`src/rtl/fetch_pkg.sv`:
```
// Shared constants, default widths and helpers for the fetch stream unit.
package fetch_pkg;

    localparam int DEF_DATA_W = 16;
    localparam int DEF_ADDR_W = 16;

    localparam logic [DEF_DATA_W-1:0] NOP = 16'h0;

    typedef struct packed {
        logic [DEF_DATA_W-1:0] instr;
        logic [DEF_ADDR_W-1:0] pc;
    } entry_t;

    // Bits needed to hold a count in 0..n.
    function automatic int cnt_w(input int n);
        return $clog2(n + 1);
    endfunction

    function automatic int ptr_w(input int n);
        return (n > 1) ? $clog2(n) : 1;
    endfunction

endpackage

```
`src/rtl/instr_queue.sv`:
```
// Circular instruction queue: FETCH_W-wide push, ISSUE_W-wide head window.
// Writes land at the clock edge and show on the head window a cycle later.
module instr_queue
    import fetch_pkg::*;
#(
    parameter int DATA_W  = DEF_DATA_W,
    parameter int ADDR_W  = DEF_ADDR_W,
    parameter int FETCH_W = 2,
    parameter int ISSUE_W = 2,
    parameter int QDEPTH  = 8
) (
    input  logic                      clk,
    input  logic                      reset,
    input  logic                      flush,
    input  logic                      wr_en,
    input  logic [FETCH_W*DATA_W-1:0] wr_instr,
    input  logic [ADDR_W-1:0]         wr_pc,
    input  logic [cnt_w(ISSUE_W)-1:0] pop,
    output logic [ISSUE_W-1:0]        valid,
    output logic [ISSUE_W*DATA_W-1:0] rd_instr,
    output logic [ISSUE_W*ADDR_W-1:0] rd_pc,
    output logic [cnt_w(QDEPTH)-1:0]  count
);

    localparam int CNT_W = cnt_w(QDEPTH);
    localparam int PTR_W = ptr_w(QDEPTH);
    localparam logic [DATA_W-1:0] NOP_W = DATA_W'(NOP);

    typedef struct packed {
        logic [DATA_W-1:0] instr;
        logic [ADDR_W-1:0] pc;
    } qent_t;

    qent_t            mem [QDEPTH];
    logic [PTR_W-1:0] rd_ptr;
    logic [PTR_W-1:0] wr_ptr;
    logic [CNT_W-1:0] cnt;

    always_ff @(posedge clk) begin
        if (wr_en && !flush) begin
            for (int i = 0; i < FETCH_W; i++) begin
                mem[wr_ptr + PTR_W'(i)] <= '{
                    instr: wr_instr[i*DATA_W +: DATA_W],
                    pc:    wr_pc + ADDR_W'(i)
                };
            end
        end
    end

    // pop is pre-clamped by the caller to the current occupancy.
    always_ff @(posedge clk or negedge reset) begin
        if (!reset) begin
            rd_ptr <= '0;
            wr_ptr <= '0;
            cnt    <= '0;
        end else if (flush) begin
            rd_ptr <= '0;
            wr_ptr <= '0;
            cnt    <= '0;
        end else begin
            if (wr_en) begin
                wr_ptr <= wr_ptr + PTR_W'(FETCH_W);
            end
            rd_ptr <= rd_ptr + PTR_W'(pop);
            cnt    <= cnt + (wr_en ? CNT_W'(FETCH_W) : '0) - CNT_W'(pop);
        end
    end

    always_comb begin
        valid    = '0;
        rd_instr = {ISSUE_W{NOP_W}};
        rd_pc    = '0;
        for (int i = 0; i < ISSUE_W; i++) begin
            if (i < int'(cnt)) begin
                valid[i] = 1'b1;
                rd_instr[i*DATA_W +: DATA_W] = mem[rd_ptr + PTR_W'(i)].instr;
                rd_pc[i*ADDR_W +: ADDR_W]    = mem[rd_ptr + PTR_W'(i)].pc;
            end
        end
    end

    assign count = cnt;

endmodule

```
`src/rtl/fetch_stream_unit.sv`:
```
// Multi-wide fetch stage: paced memory requests, epoch-tagged responses,
// and a decoupling queue feeding decode.
module fetch_stream_unit
    import fetch_pkg::*;
#(
    parameter int DATA_W  = DEF_DATA_W,
    parameter int ADDR_W  = DEF_ADDR_W,
    parameter int FETCH_W = 2,
    parameter int ISSUE_W = 2,
    parameter int QDEPTH  = 8,
    parameter logic [ADDR_W-1:0] RESET_PC = '0
) (
    input  logic                      clk,
    input  logic                      reset,
    input  logic                      redirect,
    input  logic [ADDR_W-1:0]         redirect_pc,
    input  logic                      stall,
    input  logic [cnt_w(ISSUE_W)-1:0] dec_take,
    output logic                      imem_req,
    output logic [ADDR_W-1:0]         imem_addr,
    input  logic [FETCH_W*DATA_W-1:0] imem_rdata,
    output logic [ISSUE_W-1:0]        out_valid,
    output logic [ISSUE_W*DATA_W-1:0] out_instr,
    output logic [ISSUE_W*ADDR_W-1:0] out_pc,
    output logic [cnt_w(QDEPTH)-1:0]  q_count
);

    localparam int TAKE_W = cnt_w(ISSUE_W);

    logic [ADDR_W-1:0] pc;
    logic [ADDR_W-1:0] rsp_pc;
    logic              inflight;
    logic              epoch;
    logic              rsp_epoch;
    logic              fetch_go;
    logic              wr_en;
    logic [TAKE_W-1:0] take;
    int                take_lim;
    int                need;

    always_comb begin
        take_lim = int'(dec_take);
        if (take_lim > int'(q_count)) take_lim = int'(q_count);
        if (take_lim > ISSUE_W) take_lim = ISSUE_W;
        take = stall ? '0 : TAKE_W'(take_lim);
    end

    // Room check counts the response landing this cycle plus the new one.
    always_comb begin
        need = int'(q_count) - int'(take) + FETCH_W;
        if (inflight) need = need + FETCH_W;
        fetch_go = !redirect && (need <= QDEPTH);
    end

    assign imem_req  = reset && fetch_go;
    assign imem_addr = pc;
    assign wr_en     = inflight && (rsp_epoch == epoch) && !redirect;

    always_ff @(posedge clk or negedge reset) begin
        if (!reset) begin
            pc        <= RESET_PC;
            rsp_pc    <= '0;
            inflight  <= 1'b0;
            epoch     <= 1'b0;
            rsp_epoch <= 1'b0;
        end else begin
            inflight <= fetch_go;
            if (redirect) begin
                pc    <= redirect_pc;
                epoch <= ~epoch;
            end else if (fetch_go) begin
                pc        <= pc + ADDR_W'(FETCH_W);
                rsp_pc    <= pc;
                rsp_epoch <= epoch;
            end
        end
    end

    instr_queue #(
        .DATA_W  (DATA_W),
        .ADDR_W  (ADDR_W),
        .FETCH_W (FETCH_W),
        .ISSUE_W (ISSUE_W),
        .QDEPTH  (QDEPTH)
    ) u_queue (
        .clk      (clk),
        .reset    (reset),
        .flush    (redirect),
        .wr_en    (wr_en),
        .wr_instr (imem_rdata),
        .wr_pc    (rsp_pc),
        .pop      (take),
        .valid    (out_valid),
        .rd_instr (out_instr),
        .rd_pc    (out_pc),
        .count    (q_count)
    );

endmodule

```
`config.mk`:
```
export PLATFORM = asap7
export DESIGN_NAME = fetch_stream_unit
export DESIGN_NICKNAME = d
export VERILOG_FILES = /design/src/rtl/fetch_pkg.sv /design/src/rtl/instr_queue.sv /design/src/rtl/fetch_stream_unit.sv
export SDC_FILE = /design/constraint.sdc
export NUM_CORES = 1
export LEC_CHECK = 0
export ABC_AREA = 0
export BUFFER_PORTS_ARGS = -buffer_cell BUFx2_ASAP7_75t_R
export CORE_MARGIN = 2.5
export CORE_UTILIZATION = 45
export CORNER = TC
export CTS_CLUSTER_DIAMETER = 30
export CTS_CLUSTER_SIZE = 8
export DETAILED_ROUTE_END_ITERATION = 8
export GPL_TIMING_DRIVEN = 0
export SLEW_MARGIN = 20
export SYNTH_ARGS = -nofsm -noshare
export SYNTH_HDL_FRONTEND = slang
export SYNTH_SLANG_ARGS = --single-unit
```
`constraint.sdc`:
```
# times in ps, capacitances in fF
create_clock -name clk -period 870 [get_ports clk]
set_input_delay 174 -clock clk [delete_from_list [all_inputs] [get_ports clk]]
set_output_delay 174 -clock clk [all_outputs]
set_load 2 [all_outputs]
```
==> flow_metrics.env, run 1 <==
export IMPL_outcome="finished clean"
export IMPL_final_setup_worst_slack_ps=203
export IMPL_use_m2_pct=28.2
export IMPL_finish_utilization_pct=51.7
export IMPL_seq_area_frac_synth_pct=37.1
export IMPL_leakagePower_nw=257
export IMPL_grt_pass1_wl_microns=12400
export IMPL_synth_area_sq_um=246
export IMPL_timing_critical_path_buf_inv=3
export IMPL_fp_row_count=85
export IMPL_drtIter0Drc=516
export IMPL_port_buffers=139
export IMPL_period_needed_ps=667
export IMPL_numCtsBuffers=43
export IMPL_cts_hold_buf=0
export IMPL_ys_top_cells_by_area="DFFHQNx1, AO21x1, AND2x2, DFFASRHQNx1, NOR2x1"
export IMPL_ys_warn_count=1
export IMPL_die_x_microns=28.4
export IMPL_ios=141
export IMPL_max_clock_freq_mhz=1500
export IMPL_crit_required_ps=696
export IMPL_layout_commonest_cell="BUFx2"
export IMPL_initial_core_util_pct=45.9
export IMPL_crit_family="buffers and inverters"
export IMPL_finalSetupTns_ps=0
export IMPL_diodes=0
export IMPL_synthDistinctLibCells=37
export IMPL_setup_viol=0
export IMPL_insertion_delay_ps=97
export IMPL_antenna_left=0
export IMPL_core_sq_um=535
export IMPL_grt_max_degree=46
export IMPL_cp_max_fo=10
export IMPL_critPathLaunchType="flip-flop"
export IMPL_cts_tree="built"
export IMPL_maxSlewHeadroom_pct=31.3
export IMPL_place_hpwl_microns=6320
export IMPL_synth_avg_cell_area_sq_um=0.124
export IMPL_synth_top_area_share_pct=30.3
export IMPL_firstDrtPassIters=4
export IMPL_critPathMaxStageDelay_ps=78
export IMPL_drcViolationCount=0
export IMPL_die_h_microns=28.4
export IMPL_post_drt_wl_per_cell_microns=3.83
export IMPL_power_density_mw_per_mm2=9780
export IMPL_htree_levels=2
export IMPL_dp_slack_ps=281
export IMPL_ys_ff_latch=300
export IMPL_vias=21200
export IMPL_drv_slew=0
export IMPL_worstPathCellList="BUFx2, NAND2x1, BUFx2, OAI22x1, OR3x1, OA211x2, BUFx2"
export IMPL_cts_root_buffer="BUFx8"
export IMPL_synth_async_reset_ratio_pct=14.7
export IMPL_grt_m3_usage_pct=27.1
export IMPL_synth_ff_type="DFFHQNx1"
export IMPL_drive_gt1_share_pct=37.9
export IMPL_cpMostUsedCell="BUFx2"
export IMPL_fin_nets=2267
export IMPL_cts_num_sinks=300
export IMPL_syn_to_final_growth_pct=12.5
export IMPL_path_clk_slew_ps=11
export IMPL_hp_class="flip-flop to flip-flop"
export IMPL_hold_viol_final=0
export IMPL_use_m4_pct=4.70
export IMPL_crit_type="flip-flop to output port"
export IMPL_maxCapViolCount=0
export IMPL_yosys_area_top_type="DFFHQNx1"
export IMPL_busiest_layer="M2"
export IMPL_finalCritPeriodShare_pct=76.7
export IMPL_cts_buffer_depth=3
export IMPL_mostFrequentLayoutCells="BUFx2, AO21x1, DFFHQNx1, AND2x2, NOR2x1"
export IMPL_gr_total_overflow=0
export IMPL_via_per_inst=8.86
export IMPL_slowest_stage="NAND2x1"
export IMPL_rsz0062_at_grt="false"
export IMPL_post_cts_resized=0
export IMPL_crit_path_end_kind="output port"
export IMPL_arrival_ps=493
export IMPL_dieArea_sq_um=805
export IMPL_grt_usage_pct=13.2
export IMPL_finClkSkew_ps=9.36
export IMPL_place_gp_congestion=0.621
export IMPL_irDropWorstVdd_mv=2.13
export IMPL_wirelength_microns=9150
export IMPL_nFillCells=2899
export IMPL_worst_slew_pin_slew_ps=220
export IMPL_cts_setup_buffers=0
export IMPL_synth_cells=1983
export IMPL_grt_pass1_vias=17800
-- per-stage QoR --
stage               std cells  power, mW  instance area [sq um]  hold WS [ps]
detailed placement       2335       2.18                    263          56.4
finish                   2388       2.71                    277          56.4
floorplan                2026       1.86                    248          52.9
global placement         2335       2.18                    263          56.4
global route             2388       2.77                    277          60.3
CTS                      2388       2.69                    277          56.6
-- layer usage --
layer	wire, microns	up-vias
M1	-	7184
M2	3070	11700
M3	4390	1940
M4	1280	324
M5	411	5
M6	2	2
M7	2	-
-- worst register-to-register path, stage by stage, from the launching register on --
cell	delay (ps)
DFFASRHQNx1	80
INVx1	27
BUFx2	39
BUFx2	52
BUFx2	60
AND2x2	33
INVx1	12
FAx1	27
XNOR2x2	31
AND2x2	19
-- where the power goes --
part           internal, mW  switching, mW  leakage (nW)
clock network         0.326          0.187          21.5
registers             0.696          0.150          64.7
logic                 0.645          0.705           170
-- state kept, by name, summed over array words and instances (netlist names) --
register,count
rsp_pc,16
epoch,1
u_queue.rd_ptr,3
u_queue.count,4
u_queue.mem,256
inflight,1
u_queue.wr_ptr,2
imem_addr,16
rsp_epoch,1
-- cells in the mapped netlist, drive strengths merged (3+ instances only) --
cell type,n
XOR2,14
NAND2,113
AOI211,11
OA211,112
OR4,42
OR3,57
OR2,11
INV,136
DFFASRHQN,44
BUF,173
AOI21,59
AND2,223
AND3,59
OA21,74
AO21,295
OAI22,24
OA22,29
FA,3
AO32,12
XNOR2,5
NOR2,162
AND4,8
AO221,14
DFFHQN,256
AO22,7
OAI21,33
-- area by class of cell --
type / instances / area, sq um / area share [%]
Multi-Input combinational cell: 1373 / 135 / 48.9
Sequential cell: 300 / 91.3 / 33.0
Clock buffer: 51 / 13.6 / 4.93
Buffer: 173 / 13.1 / 4.75
Timing Repair Buffer: 139 / 10.1 / 3.66
Inverter: 136 / 5.98 / 2.16
Tap cell: 170 / 4.96 / 1.79
Tie cell: 44 / 1.92 / 0.695
Clock inverter: 2 / 0.219 / 0.0790
-- logic make-up (layout without fill, tap and decap cells) --
logic type      Yosys count  in the layout  synth area share [%]
fa+ha+maj                 3              3                 0.249
other cells               1             44                0.0178
buf+inv                 309            501                  7.77
simple gates            681            681                  24.6
flops                   300            300                  37.1
xor+xnor                 19             19                  1.24
compound gates          670            670                  29.0
-- worst paths after layout --
kind	cells after the start	end	start	slack [ps]
max	7	out_pc[23]	u_queue.rd_ptr[1]	203
min	1	u_queue.mem[2][9]	u_queue.mem[2][9]	56
max reg2reg	9	u_queue.rd_ptr[2]	u_queue.rd_ptr[0]	472
min reg2reg	1	u_queue.mem[2][9]	u_queue.mem[2][9]	56
max in group asynchronous	1	rsp_pc[14]	reset	699
min in group asynchronous	1	imem_addr[1]	reset	116
Power figures use the tool's default switching activity.
==> run 2, diff against run 1 <==
--- a/config.mk
+++ b/config.mk
@@ -14,6 +14,7 @@
 export CTS_CLUSTER_SIZE = 8
 export DETAILED_ROUTE_END_ITERATION = 8
 export GPL_TIMING_DRIVEN = 0
+export PLACE_DENSITY = 0.67
 export SLEW_MARGIN = 20
 export SYNTH_ARGS = -nofsm -noshare
 export SYNTH_HDL_FRONTEND = slang
==> constraint.sdc (replaced) <==
# times in ps, capacitances in fF
create_clock -name clk -period 580 [get_ports clk]
set_input_delay 116 -clock clk [delete_from_list [all_inputs] [get_ports clk]]
set_output_delay 116 -clock clk [all_outputs]
set_load 2 [all_outputs]
==> run 2 against run 1 <==
Against the previous run:
- combinational power up 50%
- clock skew fell by 0.21 ps
- non-clock buffer count rose by 2
- final cell count rose by 0.17%
- cell area rose by 0.42%
- largest cell class unchanged
==> flow_metrics.env, run 2 (same netlist as run 1, synthesis figures left out) <==
export IMPL_drive_gt1_share_pct=38.1
export IMPL_largest_reg_flops=256
export IMPL_highest_layer="M6"
export IMPL_netSwitchingFraction_pct=38.3
export IMPL_crit_required_ps=464
export IMPL_drcViolationCount=0
export IMPL_maxCapViolCount=0
export IMPL_leakagePower_nw=258
export IMPL_critPathLaunchType="flip-flop"
export IMPL_grt_pass1_vias=18200
export IMPL_regMostFlops="u_queue.mem"
export IMPL_combPwrFrac_pct=49.6
export IMPL_power_density_mw_per_mm2=14700
export IMPL_setup_viol=0
export IMPL_place_gp_congestion=0.635
export IMPL_arrival_ps=463
export IMPL_insertion_delay_ps=96
export IMPL_ios=141
export IMPL_multi_input_area_sq_um=136
export IMPL_syn_to_final_growth_pct=13.0
export IMPL_hold_viol_final=0
export IMPL_path_clk_slew_ps=10
export IMPL_wirelength_microns=8770
export IMPL_seqPwrFrac_pct=31.1
export IMPL_finalCritPeriodShare_pct=99.8
export IMPL_crit_path_end_kind="output port"
export IMPL_firstDrtPassIters=5
export IMPL_grt_pass1_wl_microns=12000
export IMPL_nFillCells=2774
export IMPL_switchingPower_mw=1.57
export IMPL_max_clock_freq_mhz=1730
export IMPL_die_h_microns=28.4
export IMPL_final_setup_worst_slack_ps=1.28
export IMPL_post_drt_wl_per_cell_microns=3.67
export IMPL_worst_slew_pin_slew_ps=217
export IMPL_cts_buffer_depth=3
export IMPL_hold_ws_ps=46.6
export IMPL_core_sq_um=535
export IMPL_place_hpwl_microns=6110
export IMPL_grt_usage_pct=12.6
export IMPL_mostFrequentLayoutCells="BUFx2, AO21x1, DFFHQNx1, AND2x2, NOR2x1"
export IMPL_maxSlewHeadroom_pct=32.3
export IMPL_fin_cells=2392
export IMPL_antenna_left=0
export IMPL_rsz0062_at_grt="true"
export IMPL_power_mw=4.08
export IMPL_die_x_microns=28.4
export IMPL_rr_endpoint="u_queue.rd_ptr[2]"
export IMPL_dieArea_sq_um=805
export IMPL_drv_slew=0
export IMPL_fin_nets=2269
export IMPL_period_needed_ps=579
export IMPL_outcome="finished clean"
export IMPL_min_to="imem_addr[9]"
export IMPL_cts_num_sinks=300
export IMPL_cts_tree="built"
export IMPL_dp_slack_ps=82.9
export IMPL_wl_m3_microns=4120
export IMPL_via_per_inst=8.80
export IMPL_hp_start="redirect_pc[9]"
export IMPL_wl_m4_microns=1420
export IMPL_fp_row_count=85
export IMPL_r2r_start="u_queue.rd_ptr[0]"
export IMPL_numCtsBuffers=43
export IMPL_diodes=0
export IMPL_gr_total_overflow=0
export IMPL_reg2reg_slack_ps=185
export IMPL_initial_core_util_pct=45.9
export IMPL_finClkSkew_ps=9.15
export IMPL_hp_class="primary input to flip-flop"
export IMPL_port_buffers=139
export IMPL_irDropWorstVdd_mv=3.81
export IMPL_p_clk_share_pct=19.3
export IMPL_cp_max_fo=10
export IMPL_htree_levels=2
export IMPL_drtIter0Drc=578
export IMPL_placedCellCount=2335
export IMPL_min_path_cells=2
export IMPL_finish_utilization_pct=51.9
export IMPL_layout_commonest_cell="BUFx2"
export IMPL_cts_root_buffer="BUFx8"
export IMPL_reg2reg_depth=9
export IMPL_grt_max_degree=46
export IMPL_vias=21100
export IMPL_cts_hold_buf=0
export IMPL_crit_type="flip-flop to output port"
export IMPL_wirelength_m2_microns=2750
export IMPL_internal_power_mw=2.52
export IMPL_seq_area_sq_um=91.3
-- run 2: area by class of cell --
cell class,count,share of cell area [%]
clock inverter,3,0.215
tie,44,0.692
multi-input combinational,1373,48.8
buffer,173,4.78
clock buffer,52,5.03
inverter,136,2.15
sequential,300,32.9
timing repair buffer,141,3.71
tap,170,1.78
-- run 2: worst max path at each step --
stage | startpoint | to | slack [ps] | cells past startpoint
2_1_floorplan | redirect | u_queue.count[3] | 169 | 9
3_5_place_dp | u_queue.rd_ptr[0] | out_pc[23] | 83 | 8
4_1_cts | u_queue.rd_ptr[1] | out_pc[23] | 2 | 8
6_report | u_queue.rd_ptr[0] | out_pc[27] | 1 | 8
3_3_place_gp | u_queue.rd_ptr[0] | out_pc[23] | 85 | 8
5_1_grt | u_queue.rd_ptr[0] | out_pc[4] | -0.2 | 7
-- run 2: layer usage --
metal  track usage (%)  vias to the layer above
M1                   -                     7190
M2                26.0                    11400
M3                25.5                     2113
M4                5.56                      361
M5                4.23                       15
M6               0.122                        0
M7                   0                        -
-- run 2: metrics by stage --
step,TNS [ps],instance area [sq um]
2_1_floorplan,0,248
3_3_place_gp,0,263
3_5_place_dp,0,263
4_1_cts,0,278
5_1_grt,-0.293,278
6_report,0,278
-- run 2: power by group through the flow --
stage	clock network, mW	logic [mW]	registers [mW]
3_3_place_gp	0	1.97	1.28
2_1_floorplan	0	1.54	1.25
6_report	0.787	2.03	1.27
5_1_grt	0.808	2.08	1.28
3_5_place_dp	0	1.99	1.28
4_1_cts	0.783	2.00	1.27
-- run 2: timing repair --
action,CTS,global route
gates resized for setup,7,5
setup endpoints to repair,15,43
hold endpoints to repair,0,0
setup buffers,0,2
-- run 2: worst max-delay path, stage by stage, from the launching register on --
cell	delay, ps
DFFASRHQNx1	77
BUFx2	43
BUFx2	47
BUFx2	59
NOR2x1	20
AO21x1	25
AO21x1	20
OA211x2	34
BUFx2	25
